File: src/rtl/sdram_bridge_pkg.sv
// sdram_bridge_pkg: shared state encoding, controller width and lane-count helper
package sdram_bridge_pkg;
  localparam int CTRL_DW = 32;
  typedef enum logic [2:0] {IDLE, RD_REQ, RD_DATA, WR_ARM, WR_REQ, DONE} state_t;
  function automatic int lanes(input int cpu_dw);
    return CTRL_DW / cpu_dw;
  endfunction
endpackage

File: src/rtl/sdram_lane_mux.sv
// sdram_lane_mux: places a CPU word into a 32-bit lane, builds its byte mask and extracts a lane
module sdram_lane_mux
  import sdram_bridge_pkg::*;
#(
  parameter int CPU_DW = 8
) (
  input  logic [$clog2(lanes(CPU_DW))-1:0] lane,
  input  logic [CPU_DW-1:0]                wdata,
  input  logic [CTRL_DW-1:0]               word,
  output logic [CTRL_DW-1:0]               din,
  output logic [3:0]                       dm,
  output logic [CPU_DW-1:0]                rdata,
  output logic [CTRL_DW-1:0]               merged
);
  localparam int BPL = CPU_DW / 8;
  logic [CTRL_DW-1:0] lane_bits;
  // Shift write data into its lane, mask off the others, extract and merge the addressed lane
  always_comb begin
    din = '0;
    din[lane*CPU_DW +: CPU_DW] = wdata;
    lane_bits = '0;
    lane_bits[lane*CPU_DW +: CPU_DW] = '1;
    dm = '1;
    dm[lane*BPL +: BPL] = '0;
    rdata = word[lane*CPU_DW +: CPU_DW];
    merged = (word & ~lane_bits) | din;
  end
endmodule

File: src/rtl/sdram_bridge.sv
// sdram_bridge: CPU-phase 8/16-bit bus to 32-bit SDRAM controller bridge with a one-word read buffer
module sdram_bridge
  import sdram_bridge_pkg::*;
#(
  parameter int CPU_DW = 8,
  parameter int ADDR_W = 25,
  parameter int RD_BUF = 1
) (
  input  logic               i_sysclk,
  input  logic               i_rst,
  input  logic               i_cpuclk,
  input  logic               i_cs,
  input  logic               i_rwb,
  input  logic [ADDR_W-1:0]  i_addr,
  input  logic [CPU_DW-1:0]  i_data,
  output logic [CPU_DW-1:0]  o_data,
  output logic               o_wait,
  output logic               o_we,
  output logic               o_re,
  output logic               o_last,
  output logic [ADDR_W-2:0]  o_addr,
  output logic [CTRL_DW-1:0] o_din,
  output logic [3:0]         o_dm,
  input  logic [CTRL_DW-1:0] i_dout,
  input  logic               i_wr_ack,
  input  logic               i_rd_ack,
  input  logic               i_rd_valid,
  input  logic               i_ref_req
);
  localparam int LW = $clog2(lanes(CPU_DW));
  state_t state, next;
  logic start, tag_hit, buf_valid;
  logic [ADDR_W-3:0] buf_tag;
  logic [CTRL_DW-1:0] buf_word, mux_word, din, merged;
  logic [LW-1:0] lat_lane, mux_lane;
  logic [3:0] dm;
  logic [CPU_DW-1:0] rdata;

  // In IDLE the mux serves the live CPU access against the buffer; afterwards it extracts from controller data
  sdram_lane_mux #(.CPU_DW(CPU_DW)) u_mux (
    .lane(mux_lane),
    .wdata(i_data),
    .word(mux_word),
    .din(din),
    .dm(dm),
    .rdata(rdata),
    .merged(merged)
  );

  // Next state, CPU stall and mux selection
  always_comb begin
    tag_hit = (RD_BUF != 0) && buf_valid && (buf_tag == i_addr[ADDR_W-1:2]);
    start = (state == IDLE) && i_cs && i_cpuclk && !i_ref_req;
    o_wait = i_cs && (state != DONE);
    mux_lane = (state == IDLE) ? i_addr[1 -: LW] : lat_lane;
    mux_word = (state == IDLE) ? buf_word : i_dout;
    next = state;
    unique case (state)
      IDLE:    next = !start ? IDLE : !i_rwb ? WR_ARM : tag_hit ? DONE : RD_REQ;
      RD_REQ:  next = i_rd_ack ? RD_DATA : RD_REQ;
      RD_DATA: next = i_rd_valid ? DONE : RD_DATA;
      WR_ARM:  next = i_cpuclk ? WR_ARM : WR_REQ;
      WR_REQ:  next = i_wr_ack ? DONE : WR_REQ;
      DONE:    next = i_cpuclk ? DONE : IDLE;
      default: next = IDLE;
    endcase
  end

  // State register
  always_ff @(posedge i_sysclk) begin
    if (i_rst) state <= IDLE;
    else state <= next;
  end

  // Registered strobes follow the next state so a reset clears them on the very next edge
  always_ff @(posedge i_sysclk) begin
    if (i_rst) begin
      o_data <= '0;
      o_we <= 1'b0;
      o_re <= 1'b0;
      o_last <= 1'b0;
      o_addr <= '0;
      o_din <= '0;
      o_dm <= 4'hF;
      lat_lane <= '0;
      buf_valid <= 1'b0;
      buf_tag <= '0;
      buf_word <= '0;
    end else begin
      o_re <= next == RD_REQ;
      o_we <= next == WR_REQ;
      o_last <= (next == RD_REQ) || (next == WR_REQ);
      if (start) begin
        o_addr <= {i_addr[ADDR_W-1:2], 1'b0};
        o_din <= din;
        o_dm <= dm;
        lat_lane <= i_addr[1 -: LW];
      end
      if (start && i_rwb && tag_hit) o_data <= rdata;
      if (start && !i_rwb && tag_hit) buf_word <= merged;
      if (state == RD_DATA && i_rd_valid) begin
        o_data <= rdata;
        if (RD_BUF != 0) begin
          buf_valid <= 1'b1;
          buf_tag <= o_addr[ADDR_W-2:1];
          buf_word <= i_dout;
        end
      end
    end
  end
endmodule

File: config.mk
export PLATFORM = asap7
export DESIGN_NAME = sdram_bridge
export DESIGN_NICKNAME = d
export VERILOG_FILES = /design/src/rtl/sdram_bridge_pkg.sv /design/src/rtl/sdram_lane_mux.sv /design/src/rtl/sdram_bridge.sv
export SDC_FILE = /design/constraint.sdc
export NUM_CORES = 1
export LEC_CHECK = 0
export BUFFER_PORTS_ARGS = -buffer_cell BUFx2_ASAP7_75t_R
export CORE_MARGIN = 3
export CORE_UTILIZATION = 58
export CORNER = TC
export DETAILED_ROUTE_END_ITERATION = 10
export MAX_ROUTING_LAYER = M5
export PLACE_DENSITY = 0.89
export SLEW_MARGIN = 10
export SYNTH_ARGS = -nofsm -noshare
export SYNTH_HDL_FRONTEND = slang
export SYNTH_HIERARCHICAL = 1
export SYNTH_MINIMUM_KEEP_SIZE = 0
export SYNTH_SLANG_ARGS = --single-unit
File: constraint.sdc
# times in ps, capacitances in fF
create_clock -name i_sysclk -period 445 [get_ports i_sysclk]
set_input_delay 66.75 -clock i_sysclk [delete_from_list [all_inputs] [get_ports i_sysclk]]
set_output_delay 66.75 -clock i_sysclk [all_outputs]
set_load 10 [all_outputs]
=== Word-level counts from Yosys, hierarchy flattened ===
Index checks and enable logic that the tools add are counted.

* $add $sub $neg: 1
* Order comparisons: 2
* Eq/ne operators: 9
* Shift operators: 4
* Multiplexer cells: 17
* Bitwise operators: 6
* Reductions and logical operators: 17

{| class="wikitable"
|+ Operators by type and width
! operator !! number
|-
| 32-bit bitwise AND || 3
|-
| 32-bit two-way mux || 3
|-
| 5-bit negator with 34-bit output || 1
|-
| 8-bit by 34-bit variable shift with 32-bit output, first input constant || 1
|-
| 8-bit by 34-bit variable part select with 32-bit output || 1
|-
| 8-bit by 34-bit variable part select with 32-bit output, first input constant || 1
|-
| 32-bit NOT || 1
|-
| 32-bit OR || 1
|-
| 32-bit by 6-bit variable part select with 8-bit output || 1
|-
| 23-bit equality test || 1
|-
| 3-bit two-way mux || 6
|-
| 3-bit one-hot mux with 6 select lines || 1
|-
| 8-bit two-way mux || 2
|-
| 1-bit logical AND || 11
|-
| 3-bit equality test, second input constant || 3
|-
| 3-bit by 1-bit equality test with 1-bit output, second input constant || 2
|-
| 3-bit by 2-bit equality test with 1-bit output, second input constant || 2
|-
| 2-bit two-way mux || 2
|-
| 4-bit NOT || 1
|-
| 2-bit nonzero test || 2
|-
| 3-bit logical NOT || 1
|-
| 2-bit by 3-bit less-than comparator with 1-bit output, second input constant || 1
|-
| 3-bit inequality test, second input constant || 1
|-
| 1-bit demux with 2-bit select || 1
|-
| other kinds (4) || 6
|}

* Flip-flop bits (word level): 131
* Input bits: 74
* Output and inout bits: 72
* Word-level logic and storage cells: 68

=== Depth between registers and ports, before layout ===
Gate-level depths: netlist of run 1.

* Depth in word-level cells: 10
* Gate-level depth with buffers: 13
* Gate-level depth less buffers: 9

=== Hierarchy ===
The synthesis of run 1 kept the hierarchy.

{| class="wikitable"
|+ By module, submodules not included
! module !! times used !! cells an instance !! area each (um^2) !! sequential area each (um^2)
|-
| sdram_bridge || 1 || 783 || 96.257 || 38.200
|-
| sdram_lane_mux || 1 || 137 || 15.746 || 0.000
|}

=== Least setup slack after synthesis of run 1 ===
Ideal clock, no wire load.

* Path type: flip-flop to flip-flop
* Start point: register state[1]
* End point: register buf_word[14]
* Library setup time: 20.1 ps
* Arrival time: 364.7 ps
* Slack: 60.2 ps
* Stages on the path, launching flop included: 13
* Buffers on the path: 4
* Clock period less this slack: 384.8 ps
* Cell sequence: DFFHQNx1 INVx1 OR3x1 BUFx2 BUFx2 OA21x2 BUFx12f INVx11 BUFx12f AND3x4 AO21x2 OR2x2 OA211x2

* Elaborated cells between the ends (all ways): 22

{| class="wikitable"
|+ RTL lines
! item !! RTL line !! RTL
|-
| from (decl) || sdram_bridge.sv:31 || <nowiki>state_t state, next;</nowiki>
|-
| from (signal assigned) || sdram_bridge.sv:72 || <nowiki>else state <= next;</nowiki>
|-
| 3-bit logical NOT (*) || sdram_bridge.sv:55 || <nowiki>mux_lane = (state == IDLE) ? i_addr[1 -: LW] : lat_lane;</nowiki>
|-
| 2-bit two-way mux (*) || sdram_bridge.sv:55 ||
|-
| via mux_lane[1] || sdram_bridge.sv:35 || <nowiki>logic [LW-1:0] lat_lane, mux_lane;</nowiki>
|-
| 5-bit negator with 34-bit output (*) || sdram_lane_mux.sv:20 || <nowiki>din[lane*CPU_DW +: CPU_DW] = wdata;</nowiki>
|-
| 8-bit by 34-bit variable part select with 32-bit output / 8-bit by 34-bit variable shift with 32-bit output (equally long branches) || sdram_lane_mux.sv:20 ||
|-
| 32-bit bitwise AND (no line) (*) || n/a ||
|-
| via din[14] || sdram_bridge.sv:34 || <nowiki>logic [CTRL_DW-1:0] buf_word, mux_word, din, merged;</nowiki>
|-
| 32-bit OR (*) || sdram_lane_mux.sv:26 || <nowiki>merged = (word & ~lane_bits) | din;</nowiki>
|-
| via merged[14] || sdram_bridge.sv:34 ||
|-
| 32-bit two-way mux (*) || sdram_bridge.sv:100 || <nowiki>if (start && !i_rwb && tag_hit) buf_word <= merged;</nowiki>
|-
| 32-bit two-way mux (*) || sdram_bridge.sv:101 || <nowiki>if (state == RD_DATA && i_rd_valid) begin</nowiki>
|-
| to (signal assigned) || sdram_bridge.sv:100 ||
|-
| to (signal assigned) || sdram_bridge.sv:106 || <nowiki>buf_word <= i_dout;</nowiki>
|-
| to (decl) || sdram_bridge.sv:34 ||
|}

Mark *: on every way through the listed nets, which the timed path passes. The rest lies on a longest branch. The select of a mux whose other input is x is not followed.
A chain may end at the register's enable or synchronous reset.

=== Worst setup path after layout of run 1 ===
* Start point: register state[1]
* End point: register buf_word[15]

* Word-level cells in the longest chain between the ends: 10
* Elaborated cells between the ends (all ways): 22

{| class="wikitable"
|+ Ends and longest elaborated chain
! item !! RTL line
|-
| 3-bit logical NOT (*) || sdram_bridge.sv:55
|-
| 2-bit two-way mux (*) || sdram_bridge.sv:55
|-
| via mux_lane[0] || sdram_bridge.sv:35
|-
| 5-bit negator with 34-bit output (*) || sdram_lane_mux.sv:20, sdram_lane_mux.sv:22
|-
| 8-bit by 34-bit variable part select with 32-bit output / 8-bit by 34-bit variable shift with 32-bit output (equally long branches) || sdram_lane_mux.sv:22, sdram_lane_mux.sv:20
|-
| 32-bit bitwise AND (no line) || n/a
|-
| 32-bit NOT || sdram_lane_mux.sv:26
|-
| 32-bit bitwise AND || sdram_lane_mux.sv:26
|-
| 32-bit OR (*) || sdram_lane_mux.sv:26
|-
| via merged[15] || sdram_bridge.sv:34
|-
| 32-bit two-way mux (*) || sdram_bridge.sv:100
|-
| 32-bit two-way mux (*) || sdram_bridge.sv:101
|}

Marks and branches as above.

==> impl_metrics.ini, run 1 <==
[outcome]
status = completed

[detailed_routing]
drtIter0Drc = 248
drc = 0
num_vias = 8878
drt_first_pass_iters = 4
route.m3.wl_mm = 1.27
wl_per_cell_um = 2.59
viasPerCell = 7.77
wl_mm = 2.96
route.m4.wl_um = 424
dr.max_layer_used = M5
drtAntennaViolNets = 0
m2_length_mm = 1.07

[clock_tree]
htreeDepth = 4
cts_setup_buffers = 0
cts-resized-gates = 0
clock_latency_ps = 85
hold_buffers = 0
clk_pin_slew_worst_paths_ps = 15
cts.sinks = 131
cts-buffers-inserted = 17
cts_tree = built
cts_root_buf = BUFx4
clockBufferDepth = 2

[logic_synthesis]
synth_top_cell_area_share_pct = 34.1
synthTopCellsByArea = DFFHQNx1 34%, OA211x2 15%, OR2x2 7.7%
syn_inst = 920
synth.distinct_cells = 42
synth_nets = 994
ys_ff_latch = 131
syn_area_um2 = 112
yosys.area.top_type = DFFHQNx1
avgSynthCellArea_um2 = 0.122
seq_area_frac_synth_pct = 34.1
ys.warnings.count = 33

[layout]
final_layout_size_suffix_gt1_share_pct = 55.4
most-common-layout-cells = 147 x BUFx2, 140 x OA211x2, 136 x INVx1
nNetsFinal = 1106
fillers = 948
stdcell_count = 1142
fin_util_pct = 67.4
n_antenna_cell = 0
area_delta_synth_final_pct = 12.3
mostFrequentLayoutCell = BUFx2

[setup_path]
critPathArrivalTime_ps = 492
end_kind = flip-flop
cp_data_required_time_ps = 521
critPathLaunchType = flip-flop
cp_max_fo = 28
worstSetupPathType = reg -> reg

[power]
combPwrFrac_pct = 27.9
internal_power_mw = 0.733
swShare_pct = 29.3
p_switching_mw = 0.304
pwr-share-clk_pct = 35.2
power_mw = 1.04
cellLeakagePower_nw = 131
max-vdd-ir-drop_v = 0.00277
p_seq_share_pct = 36.9
power.density_nw_per_um2 = 8240

[floorplan]
io_pins = 146
die_w_um = 19.9
dieArea_um2 = 396
row_count = 50
core_um2 = 187
start_util_pct = 60.0
die_h_um = 19.9

[timing]
finalClockSkew_ps = 5.67
hold_viol = 0
slew_headroom_pct = 50.7
min_period_over_period_pct = 93.4
setup_tns_ps = 0
max_freq_ghz = 2.41
worst_pin_slew_ps = 158
fin_crit_ps = 416
hold_ws_ps = 6.19
setup_viol_count_final = 0
rsz0062_at_grt = no
drv_slew = 0

[grt]
grt_overflow = 0
grt_pass1_wl_mm = 4.29
grt_usage_pct = 11.2
first_global_vias = 7729
grt_max_degree = 73

[placed_design]
place.port_buffers = 144
gp_congestion = 0.634
placed_cells = 1110
hpwl_mm = 2.14

[hold_path]
hold_path.class = in -> reg

[run]
maxCapViolCount = 0
## layout make-up
| type | instances | area, um2 | area share [%] |
|---|---|---|---|
| clock inverters | 1 | 0.0729 | 0.0580 |
| multi-input cells | 579 | 60.9 | 48.4 |
| well taps | 100 | 2.92 | 2.32 |
| inverters | 140 | 6.34 | 5.04 |
| repair buffers | 162 | 12.3 | 9.78 |
| tie cells | 1 | 0.0437 | 0.0348 |
| clock buffers | 28 | 5.04 | 4.01 |
| flip-flops and latches | 131 | 38.2 | 30.4 |
## per-stage QoR
step | setup WS [ps] | cell area (um2)
finish | 29.4 | 126
global route | 18.5 | 126
CTS | 0.653 | 125
detailed placement | 1.23 | 120
global placement | 6.36 | 120
floorplan | 60.2 | 112
## layer usage
metal	track usage, %	up-vias
M6	-	0
M4	3.40	126
M3	15.4	733
M7	-	-
M1	-	3318
M5	3.67	0
M2	20.0	4701
## sequential cells by signal (all words and copies together) (netlist names)
register	count
buf_tag	23
buf_valid	1
buf_word	32
lat_lane	2
o_addr	23
o_data	8
o_din	32
o_dm	4
o_last	1
o_re	1
o_we	1
state	3
## kinds of logic after synthesis
logic type | share of synthesized area, %
buffers and inverters | 11.6
other | 0.0391
AO/OA/AOI/OAI | 25.8
AND/OR/NAND/NOR | 26.7
flip-flops | 34.1
XOR/XNOR | 1.72
## final timing paths
check,startpoint,end,slack (ps),cells after the start
worst max register to register,state[1],buf_word[15],29,9
worst min-delay path,i_rst,state[1],6,2
worst min register to register,o_addr[21],buf_tag[20],75,2
worst max-delay path,state[1],buf_word[15],29,9
## synthesized netlist by cell type, drive strengths merged
cell,instances
XOR2,11
OA21,38
AND5,6
AOI211,1
INV,140
OR3,41
AND4,9
DFFHQN,131
AND2,43
BUF,70
AO22,1
TIELO,1
OR2,99
OR4,3
NAND2,53
AO21,72
OAI22,1
OA222,1
AOI221,2
OAI21,1
OA211,140
NAND3,1
OA22,3
XNOR2,1
AOI22,4
NOR2,16
AOI21,1
AND3,30
## worst max-delay path, cell delays in order, from the launching register on
cell,delay [ps]
DFFHQNx1,74
INVx1,37
OR3x1,59
NAND2x1,19
OA21x2,36
BUFx3,55
NAND2x2,34
AO21x2,33
OR2x2,22
OA211x2,30
## power by group through the flow
stage / logic (mW) / clock network (mW) / registers, mW
6_report: 0.290 / 0.365 / 0.382
5_1_grt: 0.299 / 0.377 / 0.383
4_1_cts: 0.286 / 0.363 / 0.383
3_5_place_dp: 0.284 / 0 / 0.393
3_3_place_gp: 0.282 / 0 / 0.393
2_1_floorplan: 0.252 / 0 / 0.392
Note: power is estimated with default switching activity, not from simulation.
==> run 2, diff against run 1 <==
- PLACE_DENSITY: 0.89 -> 0.83
==> run 2 against run 1 <==
Setup slack improved by 30 ps. Critical path depth increased by 1. Design area rose by 1.3%. Die area did not move. Utilization up 0.90 points. Critical path type unchanged. Critical endpoint is now buf_word[14]. Highest routed layer unchanged.
==> impl_metrics.ini, run 2 (synthesis gave the netlist of run 1 again) <==
[setup_path]
critPathArrivalTime_ps = 455
reg2reg_from = state[1]
cp_max_fo = 27
worstSetupPathType = reg -> reg
cp_slowest_cell = BUFx3
critPathLaunchType = flip-flop
r2r_cells = 10
critPathMaxStageDelay_ps = 56
cp_data_required_time_ps = 515
end_kind = flip-flop
crit_start = state[1]
crit_path_cell_trace = INVx1 > OR3x1 > NAND2x1 > OA21x2 > BUFx3 > INVx11 > NAND2x2 > AO21x2 > OR2x2 > OA211x2

[clock_tree]
cts.sinks = 131
cts-buffers-inserted = 17
cts_root_buf = BUFx4
cts_tree = built
htreeDepth = 4
cts_setup_buffers = 0
clock_latency_ps = 85
hold_buffers = 0
cts-resized-gates = 0
clk_pin_slew_worst_paths_ps = 15
clockBufferDepth = 2

[timing]
min_period_over_period_pct = 86.7
setup_tns_ps = 0
rsz0062_at_grt = no
finalClockSkew_ps = 6.23
hold_viol = 0
hold_ws_ps = 6.16
worst_pin_slew_ps = 152
setup_viol_count_final = 0
max_freq_ghz = 2.59
drv_slew = 0
slew_headroom_pct = 52.4
fin_crit_ps = 386

[power]
swShare_pct = 28.4
p_switching_mw = 0.318
internal_power_mw = 0.802
pwr-share-clk_pct = 40.2
power_mw = 1.12
power.density_nw_per_um2 = 8790
cellLeakagePower_nw = 133
max-vdd-ir-drop_v = 0.00312
combPwrFrac_pct = 25.8
p_seq_share_pct = 34.0

[layout]
n_antenna_cell = 0
most-common-layout-cells = 146 x BUFx2, 140 x OA211x2, 136 x INVx1
stdcell_count = 1143
mostFrequentLayoutCell = BUFx2
fin_util_pct = 68.3
final_layout_size_suffix_gt1_share_pct = 55.4
area_delta_synth_final_pct = 13.8
top_regs = buf_word: 32 flops, o_din: 32 flops
nNetsFinal = 1105

[detailed_routing]
drtAntennaViolNets = 0
num_vias = 8604
wl_per_cell_um = 2.56
wl_mm = 2.92
drtIter0Drc = 220
drt_first_pass_iters = 5
viasPerCell = 7.53
drc = 0

[grt]
grt_pass1_wl_mm = 4.34
grt_overflow = 0
grt_usage_pct = 11.3
grt_max_degree = 73
first_global_vias = 7668

[floorplan]
die_h_um = 19.9
die_w_um = 19.9
io_pins = 146
row_count = 50
dieArea_um2 = 396
core_um2 = 187
start_util_pct = 60.0

[hold_path]
min-delay-start = i_rst
min_path_cells = 2
hold_path.class = in -> reg

[run]
maxCapViolCount = 0

[outcome]
status = completed

[placed_design]
placed_cells = 1112
place.port_buffers = 144
gp_congestion = 0.622
hpwl_mm = 2.15
==> run 2: critical path, delay by kind of cell (launching register included) <==
family / cells / cell delay (ps)
AO/OA/AOI/OAI: 3 / 83
flip-flops: 1 / 56
AND/OR/NAND/NOR: 4 / 120
buffers and inverters: 3 / 107
==> run 2: layout make-up <==
type,instances,area (um2)
clock buffers,26,6.11
clock inverters,5,0.671
fillers,942,59.2
inverters,140,6.34
multi-input cells,578,60.8
flip-flops and latches,131,38.2
well taps,100,2.92
tie cells,1,0.0437
repair buffers,162,12.4
==> run 2: final timing paths <==
check | endpoint | slack (ps)
setup / recovery | buf_word[14] | 59
hold / removal | state[1] | 6
setup reg to reg | buf_word[14] | 59
hold reg to reg | buf_tag[21] | 72
==> run 2: layer usage <==
metal	GRT usage, %	wire length (um)
M3	15.8	1270
M7	-	0
M2	19.7	1070
M6	-	0
M4	3.96	413
M5	3.19	173
==> run 2: power by group through the flow <==
stage	registers (mW)	logic (mW)	clock network (mW)
6_report	0.381	0.289	0.450
5_1_grt	0.381	0.299	0.464
4_1_cts	0.381	0.288	0.450
3_5_place_dp	0.392	0.287	0
3_3_place_gp	0.392	0.285	0
2_1_floorplan	0.392	0.252	0
==> run 2: stage by stage <==
step                      setup WS, ps  instance area [um2]
final                             59.3                  127
after global routing              47.8                  127
after CTS                         63.4                  127
after detailed placement          64.5                  121
after global placement            68.7                  121
after floorplan                   60.2                  112
==> run 3, diff against run 2 <==
- clock period: 445 -> 400 ps (I/O delays scaled with it)
==> run 3 against run 2 <==
Largest power group unchanged. Die area stayed put. Critical endpoint is now buf_word[22]. Clock power up 2%. Design area is 0.26% lower.
==> impl_metrics.ini, run 3 (synthesis gave the netlist of run 1 again) <==
[floorplan]
start_util_pct = 60.0
dieArea_um2 = 396
die_w_um = 19.9
core_um2 = 187
row_count = 50
die_h_um = 19.9
io_pins = 146

[timing]
slew_headroom_pct = 48.1
worst_pin_slew_ps = 166
hold_viol = 0
max_freq_ghz = 2.66
min_period_over_period_pct = 93.9
rsz0062_at_grt = no
finalClockSkew_ps = 5.13
setup_viol_count_final = 0
setup_tns_ps = 0
fin_crit_ps = 375
drv_slew = 0

[detailed_routing]
drc = 0
drtAntennaViolNets = 0
drt_first_pass_iters = 4
num_vias = 8768
wl_per_cell_um = 2.60
wl_mm = 2.99
viasPerCell = 7.64
drtIter0Drc = 338

[layout]
area_delta_synth_final_pct = 13.5
nNetsFinal = 1109
top_regs = buf_word: 32 flops, o_din: 32 flops
stdcell_count = 1147
mostFrequentLayoutCell = BUFx2
most-common-layout-cells = 148 x BUFx2, 140 x OA211x2, 136 x INVx1
n_antenna_cell = 0
final_layout_size_suffix_gt1_share_pct = 55.6

[power]
max-vdd-ir-drop_v = 0.00285
cellLeakagePower_nw = 133
power.density_nw_per_um2 = 9490

[setup_path]
ff2ff_setup_slack_ps = 25
reg2reg_from = state[0]
worstSetupPathType = reg -> reg
path_delay_family = simple AND/OR/NAND/NOR gates
critPathLaunchType = flip-flop
cp_slowest_cell = BUFx3
crit_buf_inv = 2
r2r_cells = 9
crit_path_cell_trace = INVx1 > OR3x1 > NAND2x1 > OA21x2 > BUFx3 > NAND2x2 > AO21x2 > OR2x2 > OA211x2
cp_data_required_time_ps = 477
critPathArrivalTime_ps = 452
critPathMaxStageDelay_ps = 56
reg2reg_to = buf_word[22]
cp_max_fo = 26
end_kind = flip-flop

[hold_path]
min_path_cells = 2
hold_path.class = in -> reg
min-delay-start = i_addr[10]
min_to = o_addr[9]

[clock_tree]
cts.sinks = 131
clk_pin_slew_worst_paths_ps = 15
cts-buffers-inserted = 17
clock_latency_ps = 85
cts_root_buf = BUFx4
cts_setup_buffers = 0
cts-resized-gates = 0
hold_buffers = 1
cts_tree = built
clockBufferDepth = 2
htreeDepth = 4

[grt]
grt_max_degree = 63
grt_pass1_wl_mm = 4.38
first_global_vias = 7759
grt_overflow = 0
grt_usage_pct = 11.5

[placed_design]
place.port_buffers = 144
hpwl_mm = 2.17
gp_congestion = 0.618
placed_cells = 1115

[run]
maxCapViolCount = 0

[outcome]
status = completed
[run 3: layer usage]
metal  GRT usage, %  routed length, um  vias to the layer above
M7                -                  0                        -
M6                -                  0                        0
M5             3.58                180                        0
M4             3.93                402                      112
M3             16.2               1300                      686
M2             19.7               1100                     4646
M1                -                  -                     3324
[run 3: final cells by class]
type | instances | area [um2]
Clock buffer | 28 | 5.74
Clock inverter | 3 | 0.248
Fill cell | 994 | 59.5
Inverter | 140 | 6.34
Multi-Input combinational cell | 578 | 60.8
Sequential cell | 131 | 38.2
Tap cell | 100 | 2.92
Tie cell | 1 | 0.0437
Timing Repair Buffer | 166 | 12.9
[run 3: report_power, final]
part           switching [mW]  leakage, nW  internal (mW)
Sequential            0.00724         28.9          0.417
Clock                   0.161         8.86          0.300
Combinational           0.177         95.6          0.144
[run 3: metrics by stage]
stage	worst slack [ps]	cell area (um2)	utilization, %	total power [mW]	hold WS, ps
2_1_floorplan	15.2	112	-	0.716	57.4
3_3_place_gp	39.0	121	64.9	0.753	73.1
3_5_place_dp	32.9	121	64.9	0.755	72.7
4_1_cts	32.4	127	68.1	1.21	7.14
5_1_grt	16.9	127	68.1	1.23	3.18
6_report	24.6	127	68.1	1.21	9.16
[run 3: worst reg2reg max path: cells and delay by family (launching register included)]
family	cells	stage delay, ps
buffers and inverters	2	78
and+or+nand+nor	4	131
AOI/OAI and AO/OA	3	105
DFF	1	55
[run 3: worst max-delay path by stage]
stage / startpoint / endpoint / slack (ps) / cells after the start
final: state[0] / buf_word[22] / 25 / 9
after global routing: state[0] / buf_word[22] / 17 / 9
after CTS: state[0] / buf_word[22] / 32 / 9
after detailed placement: state[0] / buf_word[18] / 33 / 9
after global placement: state[0] / buf_word[23] / 39 / 9
after floorplan: state[1] / buf_word[14] / 15 / 12
